### src/rtl/pu_slave_spi_bank_ctrl.sv
// Ping-pong send-bank sequencer for the SPI slave PU: NITTA fills one bank while SPI drains the
// other; banks swap on signal_cycle, deferred until the SPI frame ends (cs high).
module pu_slave_spi_bank_ctrl #(
    parameter int BUF_SIZE   = 6,
    parameter int ADDR_WIDTH = 3
) (
    input  logic                  clk,
    input  logic                  rst,
    input  logic                  signal_cycle,
    input  logic                  signal_wr,
    input  logic                  cs,
    input  logic                  rd_req,
    output logic                  buf_sel,
    output logic                  wr_en,
    output logic [ADDR_WIDTH-1:0] wr_addr,
    output logic                  rd_en,
    output logic [ADDR_WIDTH-1:0] rd_addr,
    output logic [ADDR_WIDTH:0]   rd_len,
    output logic                  swap_pending,
    output logic                  frame_done,
    output logic                  flag_overflow,
    output logic                  flag_underrun,
    output logic                  flag_cycle_lost
);

    localparam logic [ADDR_WIDTH:0] BUF_LEN = (ADDR_WIDTH + 1)'(BUF_SIZE);

    typedef enum logic {
        IDLE = 1'b0,
        PEND = 1'b1
    } state_t;

    state_t state, state_next;

    // Pointers carry one extra bit so a full bank (ptr == BUF_SIZE) is representable.
    logic [ADDR_WIDTH:0] wr_ptr;
    logic [ADDR_WIDTH:0] rd_ptr;
    logic                cs_q;

    logic swap;
    logic overflow_set;
    logic underrun_set;
    logic cycle_lost_set;

    assign wr_en        = signal_wr && (wr_ptr < BUF_LEN);
    assign wr_addr      = wr_ptr[ADDR_WIDTH-1:0];
    assign rd_en        = rd_req && !cs && (rd_ptr < rd_len);
    assign rd_addr      = rd_ptr[ADDR_WIDTH-1:0];
    assign swap_pending = (state == PEND);
    assign frame_done   = cs && !cs_q;

    assign overflow_set   = signal_wr && !wr_en;
    assign underrun_set   = rd_req && !cs && (rd_ptr >= rd_len);
    assign cycle_lost_set = (state == PEND) && signal_cycle;

    // NOTE: every signal driven here gets a default first, so no path leaves one unassigned and
    // synthesis cannot infer a latch.
    always_comb begin
        state_next = state;
        swap       = 1'b0;
        case (state)
            IDLE: begin
                if (signal_cycle) begin
                    if (cs) swap = 1'b1;
                    else    state_next = PEND;
                end
            end
            PEND: begin
                if (cs) begin
                    swap       = 1'b1;
                    state_next = IDLE;
                end
            end
            default: state_next = IDLE;
        endcase
    end

    // NOTE: sequential state uses non-blocking assignments so every register samples the values
    // from before the edge, independent of statement order.
    always_ff @(posedge clk or posedge rst) begin
        if (rst) begin
            state           <= IDLE;
            buf_sel         <= 1'b0;
            wr_ptr          <= '0;
            rd_ptr          <= '0;
            rd_len          <= '0;
            cs_q            <= 1'b1;
            flag_overflow   <= 1'b0;
            flag_underrun   <= 1'b0;
            flag_cycle_lost <= 1'b0;
        end else begin
            state <= state_next;
            cs_q  <= cs;

            if (swap) begin
                buf_sel <= !buf_sel;
                wr_ptr  <= '0;
                rd_ptr  <= '0;
                // A write landing on the swap edge goes to the outgoing bank and must be counted.
                rd_len  <= wr_ptr + {{ADDR_WIDTH{1'b0}}, wr_en};
            end else begin
                if (wr_en) wr_ptr <= wr_ptr + 1'b1;
                if (rd_en) rd_ptr <= rd_ptr + 1'b1;
            end

            // Setting wins over the swap-time clear.
            if (overflow_set)  flag_overflow <= 1'b1;
            else if (swap)     flag_overflow <= 1'b0;

            if (underrun_set)  flag_underrun <= 1'b1;
            else if (swap)     flag_underrun <= 1'b0;

            if (cycle_lost_set) flag_cycle_lost <= 1'b1;
        end
    end

endmodule
### config.mk
export PLATFORM = asap7
export DESIGN_NAME = pu_slave_spi_bank_ctrl
export DESIGN_NICKNAME = d
export VERILOG_FILES = /design/src/rtl/pu_slave_spi_bank_ctrl.sv
export SDC_FILE = /design/constraint.sdc
export NUM_CORES = 1
export LEC_CHECK = 0
export BUFFER_PORTS_ARGS = -buffer_cell BUFx3_ASAP7_75t_R
export CAP_MARGIN = 0
export CORE_MARGIN = 1.5
export CORE_UTILIZATION = 55
export CORNER = WC
export DETAILED_ROUTE_END_ITERATION = 10
export GPL_ROUTABILITY_DRIVEN = 0
export GPL_TIMING_DRIVEN = 0
export PLACE_DENSITY = 0.84
export SYNTH_ARGS = -nofsm -noshare
export SYNTH_HDL_FRONTEND = slang
export SYNTH_SLANG_ARGS = --single-unit
### constraint.sdc
# times in ps, capacitances in fF
create_clock -name clk -period 1110 [get_ports clk]
set_input_delay 222 -clock clk [delete_from_list [all_inputs] [get_ports clk]]
set_output_delay 222 -clock clk [all_outputs]
set_load 10 [all_outputs]
After elaboration in Yosys (flattened, before gate mapping):

Index checks and enable logic that the tools add are counted.

* bits in read-only memories: 0
* bits in writable memories: 0
* flip-flop bits (word level): 18
* logic and storage cells: 44
* memories kept: 0
* bits of input ports: 6
* output and inout port bits: 18
* bits in latches: 0

* divide/modulo/power cells: 0
* bitwise gates (word level): 1
* shift-type cells: 0
* eq/ne operators: 0
* $lt $le $gt $ge: 3
* add/sub/neg operators: 3
* $mul: 0
* muxes and demuxes: 13
* reduce and logical (&&, ||, !) cells: 15

Operator list (number)
* $mux W4: 4
* $add A4 B1 Y4 const B: 2
* $reduce_bool A2 Y1: 4
* $logic_and A1 B1 Y1: 7
* $mux W1: 7
* $add A4 B1 Y4: 1
* $ge A4 B4 Y1: 1
* $logic_not A1 Y1: 4
* $lt A4 B3 Y1 const B: 1
* $lt A4 B4 Y1: 1
* $pmux W1 S2: 2
* $not A1 Y1: 1

Logic depth before layout (Yosys ltp):

Gate-level depths: netlist of the first run.

* depth after elaboration: 5
* gate-level depth with buffers: 7
* gate-level depth less buffers: 6

Worst setup path before layout of the first run:

No wires, ideal clock.

* path kind: in2out
* from: in rd_req
* to: out rd_en
* data arrival time: 378.9 ps
* stages: 4
* required time: 888.0 ps
* buffers on the path: 0
* path slack: 509.1 ps
* cells stage by stage: INVx1 -> AO211x2 -> AO221x1 -> NAND2x2

* longest elaborated chain between the ends: 2

RTL lines
* start, declared: RTL line 12 `input logic rd_req,`
* $logic_and A1 B1 Y1 (2 in a row): RTL line 47 `assign rd_en = rd_req && !cs && (rd_ptr < rd_len);`
* end, declared: RTL line 16 `output logic rd_en,`

No other way between the ends.

Worst setup path after layout of the first run:

* from: in cs
* to: out rd_en

* longest elaborated chain between the ends: 3

RTL lines
* start, declared: RTL line 11 `input logic cs,`
* $logic_not A1 Y1: RTL line 47
* $logic_and A1 B1 Y1 (2 in a row): RTL line 47

No other way between the ends.

==> flow_summary.json, run 1 <==
{
  "status": "completed",
  "cts_tree": "done",
  "ios": 24,
  "syn_inst": 99,
  "die_width_um": 8.07,
  "required_ps": 888,
  "synth_area_um2": 14.1,
  "yosys-top-cells-area": "DFFASRHQNx1 48%, AND2x2 6.2%, INVx1 5.0%, BUFx2 4.6%, XNOR2x2 4.5%",
  "first_iter_violations": 24,
  "pre_cts_ws_ps": 449,
  "synth_largest_area_cell": "DFFASRHQNx1",
  "cp_slowest_cell": "BUFx3",
  "firstDrtPassIters": 2,
  "slowest_delay_ps": 56,
  "fill_cells": 148,
  "grt_setup_unrepaired": "no",
  "ctsResizeCount": 0,
  "power_density_mw_per_mm2": 3630,
  "dpl.cell_count": 175,
  "grt_max_degree": 19,
  "synth_top_area_share_pct": 48.3,
  "vias": 953,
  "period_needed_ps": 660,
  "worst-path-max-fanout": 6,
  "hpwl_um": 201,
  "yosys_register_bits": 18,
  "design_area_um2": 18.3,
  "cts_buffer_depth": 2,
  "layout.cells.non_filler": 179,
  "die_h_um": 8.07,
  "post-cts-setup-buffers": 0,
  "slew_headroom_pct": 25.8,
  "ys_seq_area_share_pct": 48.3,
  "wl_per_cell_um": 1.38,
  "drv_slew": 0,
  "area_growth_pct": 29.7,
  "finClkSkew_ps": 6.23,
  "overflow": 0,
  "ir_drop_mv": 1.31,
  "first_global_vias": 950,
  "via_per_inst": 5.32,
  "arrival_ps": 438,
  "final.period_utilization_pct": 59.5,
  "cts_buffers": 3,
  "cpMostUsedCell": "BUFx3",
  "leakagePower_uw": 0.189,
  "crit_buf_inv": 2,
  "tns_ps": 0,
  "crit_family": "compound AO/OA/AOI/OAI gates",
  "insertion_delay_ps": 66,
  "fin_ws_ps": 450,
  "synthMostInstantiatedCell": "DFFASRHQNx1",
  "antenna_cells": 0,
  "crit_chain": "BUFx3, AO211x2, AO221x1, NAND2x2, BUFx3",
  "h-tree-depth": 1,
  "remaining_drc_errors": 0,
  "place_area_um2": 17.9,
  "synth_common_cells": "18 x DFFASRHQNx1, 16 x INVx1, 10 x AND2x2, 9 x BUFx2, 7 x AO21x1",
  "final_hold_viol_count": 0,
  "synth_cell_type_count": 26,
  "ctsHoldBuffers": 0,
  "io_buffer_count": 23,
  "synthArstFlopShare_pct": 100,
  "crit_type": "input port to output pin",
  "yosys_warnings": 1,
  "critPathLaunchType": "input port",
  "total_power_uw": 66.5,
  "drv_cap": 0,
  "setup_violations": 0,
  "worst_setup_path_end_kind": "output pin",
  "initial_core_util_pct": 57.9,
  "drive_gt1_share_pct": 46.2,
  "track_usage_pct": 4.99,
  "dieArea_um2": 65.1,
  "ys.flop_type": "DFFASRHQNx1",
  "grt_pass1_wl_um": 426,
  "fmax_ghz": 1.51,
  "cts_num_sinks": 18,
  "syn_area_per_cell_um2": 0.143,
  "final_nets": 150,
  "totalWireLength_um": 247,
  "fp-row-count": 18,
  "cts_root_buf": "BUFx2",
  "core_um2": 24.4,
  "ant_nets": 0,
  "hold_path.class": "flop to flop",
  "clkTransAtPathRegs_ps": 47,
  "worstMarginPinSlew_ps": 238
}
per-stage QoR:
step / hold slack (ps) / utilization, %
floorplan: 79.7 / -
global placement: 83.7 / 73.5
detailed placement: 85.9 / 73.5
CTS: 85.3 / 75.1
global route: 89.2 / 75.1
finish: 86.3 / 75.1
registers in the layout (all words and copies together), names as in the netlist:
signal and flops:
cs_q 1, rd_len 4, flag_cycle_lost 1, swap_pending 1, flag_overflow 1, buf_sel 1
rd_ptr 4, flag_underrun 1, wr_ptr 4
cell usage in the layout, fill, tap and decap left out, drive strengths merged:
cell type / netlist / final
OA21: 3 / 3
BUF: 9 / 36
AO21: 8 / 8
OAI22: 1 / 1
INV: 21 / 21
OAI21: 2 / 2
NAND3: 1 / 1
AO32: 1 / 1
AND3: 4 / 4
NOR2: 1 / 1
AND2: 11 / 11
NAND2: 5 / 5
AO221: 1 / 1
AOI21: 3 / 3
OA211: 2 / 2
TIEHI: 1 / 18
OR4: 1 / 1
XNOR2: 4 / 4
DFFASRHQN: 18 / 18
AO211: 2 / 2
power breakdown:
part           switching, µW  total [µW]  internal [µW]
logic                   22.7        37.6           14.8
clock network           4.43        8.97           4.54
registers               3.34        19.9           16.6
cell type report:
| class | instances | area [µm²] | area share (%) |
|---|---|---|---|
| plain buffers | 9 | 0.656 | 3.58 |
| multi-input cells | 50 | 5.58 | 30.5 |
| tie cells | 18 | 0.787 | 4.30 |
| flip-flops and latches | 18 | 6.82 | 37.2 |
| clock buffers | 4 | 0.394 | 2.15 |
| inverters | 21 | 1.02 | 5.57 |
| repair buffers | 23 | 2.01 | 11.0 |
| well taps | 36 | 1.05 | 5.73 |
cell families (layout without fill, tap and decap cells):
family / count (synthesis) / in the layout / share of synthesized area (%)
compound gates: 23 / 23 / 19.2
xor+xnor: 4 / 4 / 4.54
buf+inv: 30 / 57 / 11.9
flops: 18 / 18 / 48.3
other cells: 1 / 18 / 0.310
simple gates: 23 / 23 / 15.8
final timing paths:
kind	slack [ps]	start	cells after the start	endpoint
worst max-delay path	450	cs	5	rd_en
worst min-delay path	86	flag_overflow	1	flag_overflow
worst max register to register	729	rd_ptr[3]	6	rd_ptr[1]
worst min register to register	86	flag_overflow	1	flag_overflow
max in group asynchronous	800	rst	2	cs_q
min in group asynchronous	205	rst	2	rd_len[2]
per-layer routing:
metal  wire length [µm]  GRT usage (%)
M7                    0              0
M6                    0              0
M5                   16           2.71
M4                   19           1.98
M3                  127           10.5
M2                   84           9.21
(Power assumes the default switching activity.)
==> run 2: changes to the inputs <==
- ABC_AREA: default -> 1
- CORE_UTILIZATION: 55 -> 50
- PLACE_DENSITY: 0.84 -> 0.8
- clock period: 1110 -> 593 ps (I/O delays scaled with it)
==> flow_summary.json, run 2 <==
{
  "status": "completed",
  "critPathLaunchType": "flop",
  "ir_drop_mv": 4.20,
  "ctsHoldBuffers": 0,
  "post-cts-setup-buffers": 0,
  "period_needed_ps": 510,
  "pre_cts_ws_ps": 164,
  "wl_m4_um": 20,
  "fill_cells": 188,
  "io_buffer_count": 23,
  "worst_setup_path_end_kind": "output pin",
  "cts_buffers": 3,
  "ys.flop_type": "DFFASRHQNx1",
  "synth_area_um2": 16.3,
  "hpwl_um": 233,
  "synth_comb_area_leader": "simple AND/OR/NAND/NOR gates",
  "synth_compound_area_share_pct": 14.6,
  "arrival_ps": 392,
  "worstMarginPinSlew_ps": 239,
  "worst-path-max-fanout": 4,
  "drv_slew": 0,
  "place_area_um2": 20.2,
  "via_per_inst": 5.15,
  "synthAdderAreaFrac_pct": 0,
  "initial_core_util_pct": 53.2,
  "fmax_ghz": 1.96,
  "die_width_um": 8.71,
  "h-tree-depth": 1,
  "synth_common_cells": "18 x DFFASRHQNx1, 16 x NOR2x1, 14 x NAND2x1, 10 x INVx1, 7 x INVx2",
  "cts_num_sinks": 18,
  "wl_m2_um": 99,
  "drv_cap": 0,
  "cts_root_buf": "BUFx2",
  "ys_seq_area_share_pct": 41.9,
  "fin_hold_ws_ps": 46.8,
  "cts_tree": "done",
  "ant_nets": 0,
  "synth_largest_area_cell": "DFFASRHQNx1",
  "final_nets": 170,
  "yosys_warnings": 1,
  "final_cell_mix": "24 x BUFx3, 18 x DFFASRHQNx1, 18 x TIEHIx1, 16 x NOR2x1, 14 x NAND2x1",
  "synthMostInstantiatedCell": "DFFASRHQNx1",
  "track_usage_pct": 4.68,
  "hold_path.class": "input port to flop",
  "overflow": 0,
  "power_density_mw_per_mm2": 6950,
  "insertion_delay_ps": 66,
  "fin_ws_ps": 82.8,
  "wl_per_cell_um": 1.34,
  "crit_chain": "INVx2, NOR2x1, AOI21x1, OAI21x1, NOR2x2, BUFx3",
  "clkTransAtPathRegs_ps": 48,
  "fp-row-count": 20,
  "design_area_um2": 20.6,
  "tns_ps": 0,
  "grt_pass1_wl_um": 463,
  "ios": 24,
  "grt_max_degree": 19,
  "first_iter_violations": 17,
  "final_common_cell": "BUFx3",
  "reg_top3": "rd_len x4, rd_ptr x4, wr_ptr x4",
  "final_hold_viol_count": 0,
  "required_ps": 474,
  "antenna_cells": 0,
  "first_global_vias": 1030,
  "area_growth_pct": 26.5,
  "drive_gt1_share_pct": 39.3,
  "synth_top_area_share_pct": 41.9,
  "setup_violations": 0,
  "slowest_delay_ps": 130,
  "leakagePower_uw": 0.237,
  "synth_cell_type_count": 24,
  "ctsResizeCount": 0,
  "crit_type": "flop to output pin",
  "layout.cells.non_filler": 203,
  "slew_headroom_pct": 25.4,
  "syn_inst": 119,
  "core_um2": 30.6,
  "dr_wl_m3_um": 141,
  "vias": 1045,
  "synth-simple-area-share_pct": 20.6,
  "dieArea_um2": 75.8,
  "cts_buffer_depth": 2,
  "syn_area_per_cell_um2": 0.137,
  "cp_slowest_cell": "DFFASRHQNx1",
  "grt_setup_unrepaired": "no",
  "final.period_utilization_pct": 86.0,
  "finClkSkew_ps": 5.82,
  "die_h_um": 8.71,
  "remaining_drc_errors": 0,
  "yosys-top-cells-area": "DFFASRHQNx1 42%, NOR2x1 8.6%, NAND2x1 7.5%, XOR2x2 5.9%, OAI21x1 4.3%",
  "dpl.cell_count": 199,
  "yosys_register_bits": 18,
  "synthArstFlopShare_pct": 100,
  "synth-xor-area-share_pct": 9.12,
  "totalWireLength_um": 272,
  "firstDrtPassIters": 2
}
run 2: final timing paths:
| kind | start | to | slack (ps) | depth (start not counted) |
|---|---|---|---|---|
| max | rd_len[2] | rd_en | 83 | 6 |
| min reg2reg | flag_cycle_lost | flag_cycle_lost | 99 | 2 |
| min | cs | cs_q | 47 | 1 |
| max in group asynchronous | rst | cs_q | 387 | 2 |
| max reg2reg | rd_len[2] | rd_ptr[0] | 231 | 7 |
| min in group asynchronous | rst | buf_sel | 103 | 2 |
run 2: layout make-up:
type | instances | area, µm² | area share, %
multi-input combinational | 68 | 7.22 | 35.0
sequential | 18 | 6.82 | 33.1
timing repair buffer | 23 | 2.01 | 9.76
inverter | 21 | 1.17 | 5.66
tap | 40 | 1.17 | 5.66
buffer | 11 | 1.05 | 5.09
tie | 18 | 0.787 | 3.82
clock buffer | 4 | 0.394 | 1.91
run 2: critical path: cells and delay by family (launching register included):
kind,cells,cell delay (ps)
compound gates,2,59
buf+inv,2,84
simple gates,2,50
flops,1,130
run 2: cell families (layout without fill, tap and decap cells):
logic type,after synthesis,count (layout)
flops,18,18
other cells,1,18
buf+inv,32,59
xor+xnor,9,9
simple gates,37,37
compound gates,22,22
run 2: per-stage QoR:
step / total power (µW) / utilization [%]
finish: 143 / 67.3
global route: 148 / 67.3
CTS: 144 / 67.3
detailed placement: 128 / 66.0
global placement: 127 / 66.0
floorplan: 111 / -
run 2: metal layers:
metal / global-route usage, % / up-vias / part of all wire [%]
M1: - / 414 / -
M2: 8.92 / 571 / 36
M3: 10.1 / 45 / 52
M4: 1.86 / 15 / 7.4
M5: 1.79 / 0 / 4.0
M6: 0 / 0 / 0
M7: 0 / - / 0
run 2: where the power goes:
part	switching (µW)	total (µW)	internal, µW
sequential	5.93	37.5	31.5
combinational	57.1	88.8	31.4
clock	8.55	17.1	8.50
total	71.6	143	71.4
==> run 3: changes to the inputs <==
- CORE_MARGIN: 1.5 -> default
==> flow_summary.json, run 3 (synthesis gave the netlist of run 2 again) <==
{
  "status": "completed",
  "grt_pass1_wl_um": 419,
  "area_growth_pct": 26.5,
  "timing.critical_path.from": "rd_ptr[3]",
  "place_area_um2": 20.2,
  "switching_share_pct": 49.8,
  "worst_setup_path_end_kind": "output pin",
  "dpl.cell_count": 199,
  "slew_headroom_pct": 26.4,
  "track_usage_pct": 5.43,
  "worstMarginPinSlew_ps": 236,
  "final.period_utilization_pct": 86.5,
  "cts_num_sinks": 18,
  "first_global_vias": 1020,
  "layout.cells.non_filler": 203,
  "antenna_cells": 0,
  "power.internal_uw": 71.4,
  "first_iter_violations": 10,
  "total_power_uw": 143,
  "dieArea_um2": 59.4,
  "insertion_delay_ps": 66,
  "setup_violations": 0,
  "cts_buffers": 3,
  "design_area_um2": 20.6,
  "initial_core_util_pct": 53.2,
  "critPathLaunchType": "flop",
  "r2r_setup_slack_ps": 232,
  "h-tree-depth": 1,
  "overflow": 0,
  "grt_setup_unrepaired": "no",
  "pwr-share-clk_pct": 11.9,
  "drv_slew": 0,
  "seqCellArea_um2": 6.82,
  "cts_buffer_depth": 2,
  "hold_path.class": "input port to flop",
  "final_nets": 170,
  "drive_gt1_share_pct": 39.3,
  "reg_top3": "rd_len x4, rd_ptr x4, wr_ptr x4",
  "ctsResizeCount": 0,
  "ir_drop_mv": 4.85,
  "ctsHoldBuffers": 0,
  "power.switching_uw": 71.1,
  "tns_ps": 0,
  "remaining_drc_errors": 0,
  "die_width_um": 7.71,
  "worst-path-max-fanout": 5,
  "fp-row-count": 20,
  "p_comb_share_pct": 62.0,
  "cp-endpoint": "rd_en",
  "r2r-end": "rd_ptr[0]",
  "final_cell_mix": "24 x BUFx3, 18 x DFFASRHQNx1, 18 x TIEHIx1, 16 x NOR2x1, 14 x NAND2x1",
  "firstDrtPassIters": 4,
  "reg2regPathDepth": 7,
  "vias": 1018,
  "core_um2": 30.6,
  "required_ps": 474,
  "wl_per_cell_um": 1.21,
  "clkTransAtPathRegs_ps": 49,
  "cts_root_buf": "BUFx2",
  "via_per_inst": 5.01,
  "final_common_cell": "BUFx3",
  "ant_nets": 0,
  "finClkSkew_ps": 6.28,
  "die_h_um": 7.71,
  "final_hold_viol_count": 0,
  "multi_input_area_um2": 7.22,
  "cts_tree": "done",
  "grt_max_degree": 19,
  "totalWireLength_um": 245,
  "leakagePower_uw": 0.237,
  "fin_hold_ws_ps": 46.8,
  "timing.rr.start": "rd_len[2]",
  "post-cts-setup-buffers": 0,
  "arrival_ps": 394,
  "power_density_mw_per_mm2": 6930,
  "hpwl_um": 209,
  "io_buffer_count": 23,
  "fmax_ghz": 1.95,
  "power_frac_seq_pct": 26.2,
  "fill_cells": 183,
  "period_needed_ps": 513,
  "drv_cap": 0,
  "crit_type": "flop to output pin",
  "ios": 24
}
-- run 3: cell counts in the layout (fill, tap and decap cells not counted) --
Identical to the previous run, type by type.
-- run 3: per-layer routing --
| metal | global-route usage [%] | vias up | wire (µm) |
|---|---|---|---|
| M1 | - | 414 | - |
| M2 | 11.2 | 542 | 86 |
| M3 | 11.3 | 46 | 125 |
| M4 | 2.24 | 16 | 23 |
| M5 | 1.72 | 0 | 10 |
| M6 | 0 | 0 | 0 |
| M7 | 0 | - | 0 |
-- run 3: area by class of cell --
type,instances,area share [%]
multi-input cells,68,35.0
clock buffers,4,1.91
flip-flops and latches,18,33.1
inverters,21,5.66
plain buffers,11,5.09
repair buffers,23,9.76
tie cells,18,3.82
well taps,40,5.66
-- run 3: stage by stage --
step	util, %	setup WS (ps)
after CTS	67.3	76.9
after floorplan	-	152
final	67.3	80.3
after global routing	67.3	63.7
after global placement	66.0	167
after detailed placement	66.0	161
-- run 3: critical path, cell delays in order, from the launching register on --
cell         delay, ps
DFFASRHQNx1        130
XNOR2x1             53
NAND2x1             22
OAI21x1             39
NOR2x2              31
BUFx3               50
-- run 3: power by group through the flow --
stage                     Sequential (µW)  Clock (µW)  Combinational [µW]
after floorplan                      37.7           0                73.6
after global placement               38.1           0                88.5
after detailed placement             38.2           0                88.9
after CTS                            37.4        17.3                89.1
after global routing                 37.9        17.9                91.9
final                                37.4        16.9                88.5
-- run 3: worst min-delay path by stage --
stage / slack, ps / from / to / cells past startpoint
after CTS: 45 / cs / cs_q / 1
after floorplan: 95 / wr_ptr[3] / wr_ptr[3] / 1
after detailed placement: 101 / wr_ptr[3] / wr_ptr[3] / 1
after global routing: 41 / cs / cs_q / 1
final: 47 / cs / cs_q / 1
after global placement: 100 / flag_cycle_lost / flag_cycle_lost / 2
